$ cat src/rtl/riscv_pkg.sv
// Shared RV32I integer-datapath types and constants.
// Latency: none (declarations only).
// Backpressure: none (declarations only).
package riscv_pkg;

    localparam int XLEN   = 32;
    localparam int NREGS  = 32;
    localparam int RIDX_W = $clog2(NREGS);

    typedef logic [RIDX_W-1:0] reg_idx_t;
    typedef logic [XLEN-1:0]   xdata_t;

    // x0 is hard-wired to zero and never tracked as a producer target
    localparam reg_idx_t REG_ZERO = '0;

endpackage

$ cat src/rtl/rf_scoreboard.sv
// Pending-write scoreboard: one bit per register, set on issue, cleared on writeback.
// Latency: mask updates on the next rising edge; ready flags are combinational.
// Backpressure: none here; decode stalls itself while a ready flag is low.
module rf_scoreboard
    import riscv_pkg::*;
#(
    parameter int NREGS  = riscv_pkg::NREGS,
    parameter int AWIDTH = $clog2(NREGS),
    parameter int BYPASS = 1
) (
    input  logic              clk,
    input  logic              rst_n,
    input  logic              issue_en,
    input  logic [AWIDTH-1:0] issue_rd,
    input  logic              wb_en,
    input  logic [AWIDTH-1:0] wb_rd,
    input  logic [AWIDTH-1:0] rs1,
    input  logic [AWIDTH-1:0] rs2,
    output logic [NREGS-1:0]  pending,
    output logic              porta_ready,
    output logic              portb_ready
);

    localparam logic [AWIDTH-1:0] ZERO_IDX = AWIDTH'(REG_ZERO);
    localparam bit                FWD      = (BYPASS != 0);

    logic             set_vld;
    logic             clr_vld;
    logic [NREGS-1:0] pending_nxt;

    // Next mask: clear first, then set, so a same-index issue (newer producer) wins
    always_comb begin
        set_vld     = issue_en && (issue_rd != ZERO_IDX);
        clr_vld     = wb_en && (wb_rd != ZERO_IDX);
        pending_nxt = pending;
        if (clr_vld) begin
            pending_nxt[wb_rd] = 1'b0;
        end
        if (set_vld) begin
            pending_nxt[issue_rd] = 1'b1;
        end
        pending_nxt[0] = 1'b0;
    end

    // Mask register; reset discards every in-flight producer
    always_ff @(posedge clk or negedge rst_n) begin
        if (!rst_n) begin
            pending <= '0;
        end else begin
            pending <= pending_nxt;
        end
    end

    // A port is ready when its source is x0, not outstanding, or being forwarded this cycle
    always_comb begin
        porta_ready = (rs1 == ZERO_IDX) || !pending[rs1] || (FWD && wb_en && (wb_rd == rs1));
        portb_ready = (rs2 == ZERO_IDX) || !pending[rs2] || (FWD && wb_en && (wb_rd == rs2));
    end

endmodule

$ cat src/rtl/regfile_sb.sv
// 2-read/1-write integer register file with pending-write scoreboard and optional write bypass.
// Latency: reads combinational (zero cycles); writes visible the cycle after presentation.
// Backpressure: none; ready flags tell decode when a read operand is not yet current.
module regfile_sb
    import riscv_pkg::*;
#(
    parameter int DWIDTH = XLEN,
    parameter int NREGS  = riscv_pkg::NREGS,
    parameter int AWIDTH = $clog2(NREGS),
    parameter int BYPASS = 1
) (
    input  logic              clk,
    input  logic              rst_n,
    input  logic [AWIDTH-1:0] rs1,
    input  logic [AWIDTH-1:0] rs2,
    output logic [DWIDTH-1:0] porta,
    output logic [DWIDTH-1:0] portb,
    output logic              porta_ready,
    output logic              portb_ready,
    input  logic              issue_en,
    input  logic [AWIDTH-1:0] issue_rd,
    input  logic              RegWen,
    input  logic [AWIDTH-1:0] rd,
    input  logic [DWIDTH-1:0] writedata,
    output logic [NREGS-1:0]  pending
);

    localparam logic [AWIDTH-1:0] ZERO_IDX = AWIDTH'(REG_ZERO);
    localparam bit                FWD      = (BYPASS != 0);

    // Flop-based storage: the asynchronous clear rules out RAM inference
    logic [NREGS-1:0][DWIDTH-1:0] regs;
    logic                         wr_vld;

    assign wr_vld = RegWen && (rd != ZERO_IDX);

    // Write port; x0 is never written so its entry stays at the reset value of zero
    always_ff @(posedge clk or negedge rst_n) begin
        if (!rst_n) begin
            regs <= '0;
        end else if (wr_vld) begin
            regs[rd] <= writedata;
        end
    end

    // Read muxes: stored value, overridden by same-cycle writeback, forced to zero for x0
    always_comb begin
        porta = regs[rs1];
        portb = regs[rs2];
        if (FWD && wr_vld && (rd == rs1)) begin
            porta = writedata;
        end
        if (FWD && wr_vld && (rd == rs2)) begin
            portb = writedata;
        end
        if (rs1 == ZERO_IDX) begin
            porta = '0;
        end
        if (rs2 == ZERO_IDX) begin
            portb = '0;
        end
    end

    rf_scoreboard #(
        .NREGS  (NREGS),
        .AWIDTH (AWIDTH),
        .BYPASS (BYPASS)
    ) u_scoreboard (
        .clk         (clk),
        .rst_n       (rst_n),
        .issue_en    (issue_en),
        .issue_rd    (issue_rd),
        .wb_en       (RegWen),
        .wb_rd       (rd),
        .rs1         (rs1),
        .rs2         (rs2),
        .pending     (pending),
        .porta_ready (porta_ready),
        .portb_ready (portb_ready)
    );

endmodule

$ cat config.mk
export PLATFORM = ihp-sg13g2
export DESIGN_NAME = regfile_sb
export DESIGN_NICKNAME = d
export VERILOG_FILES = /design/src/rtl/riscv_pkg.sv /design/src/rtl/rf_scoreboard.sv /design/src/rtl/regfile_sb.sv
export SDC_FILE = /design/constraint.sdc
export NUM_CORES = 2
export LEC_CHECK = 0
export BUFFER_PORTS_ARGS = -buffer_cell sg13g2_buf_2
export CORE_MARGIN = 20
export CORE_UTILIZATION = 60
export CTS_CLUSTER_SIZE = 5
export DETAILED_ROUTE_END_ITERATION = 16
export PLACE_DENSITY = 0.78
export RECOVER_POWER = 25
export SLEW_MARGIN = 20
export SYNTH_ARGS = -nofsm -noshare
export SYNTH_HDL_FRONTEND = slang
export SYNTH_SLANG_ARGS = --single-unit
$ cat constraint.sdc
create_clock -name clk -period 1.85 [get_ports clk]
set_input_delay 0.2775 -clock clk [delete_from_list [all_inputs] [get_ports clk]]
set_output_delay 0.2775 -clock clk [all_outputs]
set_load 0.05 [all_outputs]
-- After elaboration in Yosys (flattened, before gate mapping)
Cells that the tools add are included.
- input port bits: 56
- register bits: 1055
- output and inout bits: 98
- word-level logic and storage cells: 83
- reduce and logical (&&, ||, !) cells: 18
- magnitude comparators: 6
- bitwise logic cells: 3
- mux-type cells: 21
- equality and inequality tests: 2
- operator list (cell ; count):
    1024-bit bitwise mux ; 1
    32-bit binary-select mux with 5-bit select ; 2
    32-bit two-way mux ; 9
    32-bit demux with 5-bit select ; 1
    32-bit AND ; 1
    32-bit inverter ; 1
    32-bit OR ; 1
    5-bit by 6-bit < comparator with 1-bit output (second input constant) ; 4
    1-bit binary-select mux with 5-bit select ; 2
    1-bit demux with 5-bit select ; 2
    5-bit == test ; 2
    5-bit by 1-bit >= comparator with 1-bit output (second input constant) ; 2
    5-bit logical NOT ; 2
    5-bit nonzero test ; 2
    1-bit logical AND ; 8
    1-bit logical OR ; 4
    1-bit two-way mux ; 4
    1-bit logical NOT ; 2

-- Logic depth before layout (Yosys ltp)
- word-level depth: 9
- gate-level depth with buffers: 9
- mapped depth without buffers: 5

-- Cells and area by module
Synthesis repeated with hierarchy kept, for this count alone.
- cell total of the unflattened synthesis: 4133
- area total of the unflattened synthesis: 105172.6 um^2
- modules (own cells, without submodules) (module ; cells an instance ; times used ; area an instance (um^2) ; seq. area each (um^2)):
    regfile_sb ; 3903 ; 1 ; 101382.4 ; 48596.9
    rf_scoreboard ; 230 ; 1 ; 3790.3 ; 1518.7

-- Worst setup path before layout
Ideal clock, no wire load.
- path type: in2out
- from: input rd[4]
- to: output porta[21]
- path buffers: 3
- required time: 1.572 ns
- stages: 8
- arrival: 1.440 ns
- slack: 0.133 ns
- path through: buf_16 > nor3_2 > a221oi_1 > buf_4 > and2_2 > buf_8 > or4_1 > o21ai_1
- cells in the longest elaborated chain, start to end: 5
- elaborated cells on any way between the ends: 6
- those cells by class: eq/ne (1); mux (2); reduce/logical (3)
- ends and longest elaborated chain (element ; RTL line ; text):
    start, declared ; regfile_sb.sv:23 ; input logic [AWIDTH-1:0] rd,
    5-bit nonzero test ; regfile_sb.sv:35 ; assign wr_vld = RegWen && (rd != ZERO_IDX);
    1-bit logical AND ; regfile_sb.sv:35 ;
    1-bit logical AND (*) ; regfile_sb.sv:50 ; if (FWD && wr_vld && (rd == rs1)) begin
    32-bit two-way mux (*) ; regfile_sb.sv:50 ;
    32-bit two-way mux (*) ; regfile_sb.sv:56 ; if (rs1 == ZERO_IDX) begin
    end, declared ; regfile_sb.sv:16 ; output logic [DWIDTH-1:0] porta,
Mark *: on every way between the ends. The rest lies on a longest branch, timed or not.

-- Worst setup path after layout
- from: input rs1[2]
- to: output porta[22]
- cells in the longest elaborated chain, start to end: 4
- elaborated cells on any way between the ends: 7
- those cells by class: eq/ne (1); mux (4); reduce/logical (2)
- ends and longest elaborated chain (element ; RTL line ; text):
    start, declared ; regfile_sb.sv:14 ; input logic [AWIDTH-1:0] rs1,
    32-bit binary-select mux with 5-bit select or 5-bit == test (tied branches) ; regfile_sb.sv:48, regfile_sb.sv:50 ;
    32-bit two-way mux (not written as such) or 1-bit logical AND (tied branches) ; regfile_sb.sv:48, regfile_sb.sv:50 ;
    32-bit two-way mux ; regfile_sb.sv:50 ;
    32-bit two-way mux (*) ; regfile_sb.sv:56 ;
Mark *: on every way between the ends. The rest lies on a longest branch, timed or not. The select of a mux whose other input is x is not followed.

==> qor.tcl <==
set qor(power_switching_share) 0.202
set qor(critPathCaptureType) {output port}
set qor(worst_path_most_repeated_cell) {buf_16}
set qor(clock_path_buffers) 4
set qor(clock_tree.htree_level_count) 5
set qor(grt_pass1_vias) 43800
set qor(synth_sequential_area_ratio) 0.473
set qor(post-dp-hpwl_mm) 203
set qor(synth-xor-area-share) 0.00123
set qor(clkLatencyLatePin_ns) 0.43
set qor(metal4_length_mm) 29.1
set qor(grt_antenna_before_repair) 0
set qor(design.portCount) 154
set qor(fillerInstances) 5795
set qor(synthesis.yosys.warnings) 1
set qor(holdWs_ns) 0.0904
set qor(die_w_um) 460
set qor(io_buffers) 152
set qor(wl_mm) 293
set qor(min_period_over_period) 1.10
set qor(grt_start_max_net_pins) 17
set qor(globalRouteOverflowTotal) 0
set qor(pwr-share-seq) 0.485
set qor(crit_path_top_delay_cell) {a221oi_1}
set qor(area.growth.synth_to_final_pct) 23.2
set qor(place_inst) 4947
set qor(startpoint_of_the_lowest_slack_register_to_register_path) {u_scoreboard.pending[16]}
set qor(switching_power_mw) 16.0
set qor(maxCapViolations) 0
set qor(synth_compound_area_frac) 0.0372
set qor(synth_top_area_share) 0.473
set qor(synth_nets) 4218
set qor(pwr_density_cell_mw_per_mm2) 606
set qor(tap-cell-count) 0
set qor(vdd_ir_drop_max_v) 0.0306
set qor(route.detailed.vias_per_inst) 8.40
set qor(drt-metal2-wl_mm) 139
set qor(mappedNetlistArea_mm2) 0.106
set qor(dominant_combinational_cell_family_by_area_after_synthesis) {multiplexers}
set qor(syn-instance-count) 4162
set qor(num_antenna_cells) 0
set qor(tns_ns) -4.07
set qor(synth.top_cells.by_area) {dfrbpq_1, mux2_1, mux4_1}
set qor(setup_viol) 62
set qor(seq_cell_area_mm2) 0.0505
set qor(ys_dominant_reg_cell) {dfrbpq_1}
set qor(drive_gt1_frac) 0.255
set qor(drv_fanout) 1
set qor(wl_metal3_mm) 124
set qor(timing.critical_path.required_ns) 1.57
set qor(hold_path.startpoint) {writedata[8]}
set qor(rr_worst_depth) 2
set qor(rr_endpoint) {u_scoreboard.pending[16]}
set qor(worst-endpoint-arrival_ns) 1.76
set qor(avg_inst_size_synth_um2) 25.5
set qor(die-height_um) 460
set qor(internal_power_mw) 63.2
set qor(yosys.cell_types.count) 42
set qor(finalHoldViolCount) 0
set qor(final_critical_path_setup_slack_ns) -0.185
set qor(violations) {max-fanout violations, negative setup slack}
set qor(share_comb_of_total_power) 0.142
set qor(synth.mux.area_fraction) 0.362
set qor(cts.sink_count) 1023
set qor(floorplan.core_area_mm2) 0.175
set qor(p_leak_nw) 4250
set qor(power.clock.fraction) 0.373
set qor(min-delay-path-class) {input port to flip-flop}
set qor(yosys.area.top_type) {dfrbpq_1}
set qor(floorplan.die_area_mm2) 0.212
set qor(timing.critical_path.slowest_cell_delay_ns) 0.23
set qor(multi_input_comb_area_mm2) 0.0478
set qor(timing.final.crit_period_ns) 2.04
set qor(clock.fmax_ghz) 0.491
set qor(start_util) 0.607
set qor(crit_chain) {buf_16, buf_16, buf_16, nor2b_2, buf_1, buf_8, a221oi_1, nor3_1, o21ai_1, nand3_1, buf_4, buf_8}
set qor(status) {complete, but fails checks}
set qor(dr.pass1.iters) 5
set qor(nets) 5424
set qor(worstMarginPinSlew_ns) 0.436
set qor(ys_seq_elements) 1023
set qor(worst-r2r-setup-slack_ns) 1.30
set qor(critPathMaxFanout) 5
set qor(worst_setup_hold_path_clk_slew_ns) 0.02
set qor(detailedRoute.firstIterationViolations) 4230
set qor(rows) 110
set qor(drt_drc_violations_left) 0
set qor(critical_path_class) {input port to output port}
set qor(globalplace.congestion) 0.532
set qor(cts_root_buffer) {buf_16}
set qor(clock_tree_from_tritoncts) {done}
set qor(rsz0062_at_grt) {true}
set qor(timing.clock.skew_ns) 0
set qor(post_drt_wl_per_cell_um) 54.4
set qor(final_standard_cell_utilization_of_the_core) 0.748
set qor(timing.max_slew.rel_slack) 0.826
set qor(synth_simple_gate_area_share) 0.0464
set qor(dr_total_vias) 45200
set qor(grt_first_pass_wirelength_mm) 403
set qor(worst_hold_path.num_cells) 2
set qor(cp-start-kind) {input port}
set qor(final_max_slew_viol_count) 0
set qor(endpoint_with_the_worst_hold_slack) {regs[904]}
set qor(design_power_total_mw) 79.2
set qor(number_of_buffers_created_by_cts) 254
set qor(ant_nets) 0
set qor(globalRouteTotalUtil) 0.171
set qor(final_cell_count_no_fill) 5380
[layer usage]
layer   part of all wire  up-vias  global-route usage
Metal4             0.099       63              0.0264
Metal3              0.42     3173               0.264
Metal5            0.0018        -            0.000369
Metal2              0.47    22500               0.408
Metal1                 -    19400                   -
[cell usage after synthesis, drive strengths merged (4+ instances only)]
cell type / instances
mux2: 1195
dfrbpq: 1023
buf: 533
mux4: 438
nor2: 180
o21ai: 154
nand2: 113
a221oi: 97
nor3: 80
a22oi: 49
nand2b: 43
nand3: 43
inv: 41
a21oi: 37
nor4: 28
a21o: 17
nor2b: 17
and2: 15
nand4: 13
nand3b: 10
or2: 9
or4: 8
xor2: 5
xnor2: 4
[flip-flops by register name, indices dropped and copies added, names as in the netlist]
signal / count
u_scoreboard.pending: 31
regs: 992
[cells by family after synthesis]
logic type | after synthesis
muxes | 1633
DFF | 1023
buffers and inverters | 574
and+or+nand+nor | 568
AOI/OAI and AO/OA | 354
xor gates and xnor gates | 9
other | 1
[how the worst max path moves through the flow]
| stage | cells after the start | end | start |
|---|---|---|---|
| after global placement | 11 | portb[28] | rs2[0] |
| final | 12 | porta[22] | rs1[2] |
| after CTS | 6 | portb[31] | regs[735] |
| after floorplan | 8 | porta[21] | rd[4] |
| after detailed placement | 10 | portb[28] | rs2[0] |
| after global routing | 7 | portb[30] | regs[1022] |
[power by group through the flow]
stage / combinational [mW] / sequential, mW / clock [mW]
floorplan: 7.16 / 37.4 / 0
global placement: 9.69 / 38.0 / 0
detailed placement: 9.90 / 38.1 / 0
CTS: 10.7 / 38.1 / 29.2
global route: 11.7 / 38.6 / 30.2
finish: 11.2 / 38.4 / 29.6
[placed cells by master (no fill, tap or decap), types with 3 or more instances in the layout]
master | netlist | layout
mux2_1 | 1195 | 1190
dfrbpq_1 | 1023 | 804
buf_1 | 172 | 713
mux4_1 | 438 | 438
buf_16 | 22 | 335
buf_8 | 166 | 312
buf_2 | 64 | 246
dfrbpq_2 | 0 | 219
nor2_1 | 176 | 158
o21ai_1 | 154 | 154
buf_4 | 109 | 142
a221oi_1 | 97 | 97
nand2_1 | 97 | 91
nor3_1 | 79 | 72
a22oi_1 | 49 | 49
nand3_1 | 43 | 43
nand2b_1 | 42 | 41
inv_1 | 37 | 35
nand2_2 | 16 | 22
nor2_2 | 4 | 22
nor4_2 | 1 | 21
a21oi_1 | 26 | 19
a21oi_2 | 11 | 18
a21o_1 | 17 | 15
and2_1 | 14 | 13
nand4_1 | 13 | 13
nor2b_1 | 16 | 12
nand3b_1 | 10 | 10
or2_1 | 9 | 8
nor3_2 | 1 | 8
or4_1 | 8 | 8
inv_2 | 4 | 7
nor4_1 | 27 | 7
nor2b_2 | 1 | 5
xor2_1 | 5 | 5
mux2_2 | 0 | 5
xnor2_1 | 4 | 4
and3_1 | 3 | 3
or3_1 | 3 | 3
[worst max-delay path, delay by kind of cell]
family	cells	cell delay, ns
AOI/OAI and AO/OA	2	0.45
buffers and inverters	7	0.63
and+or+nand+nor	3	0.38
[repair_timing]
item	4_1_cts	5_1_grt
resized for setup	434	184
cloned	0	0
setup endpoints to repair	66	66
setup buffers	105	71
hold buffers	1	1
pin swaps	119	98
hold endpoints to repair	1	3
[metrics by stage]
stage               worst slack (ns)  instance area (um2)
finish                        -0.185               131000
global route                  -0.236               131000
CTS                           -0.113               129000
detailed placement            -0.362               114000
global placement              -0.369               114000
floorplan                      0.133               106000
[area by class of cell]
class                      count  area share
inverter                      41     0.00179
multi-input combinational   2564       0.366
clock buffer                 267      0.0927
tie                            1   0.0000556
sequential                  1023       0.387
timing repair buffer        1483       0.153
clock inverter                 1   0.0000556
(Power assumes the default switching activity.)
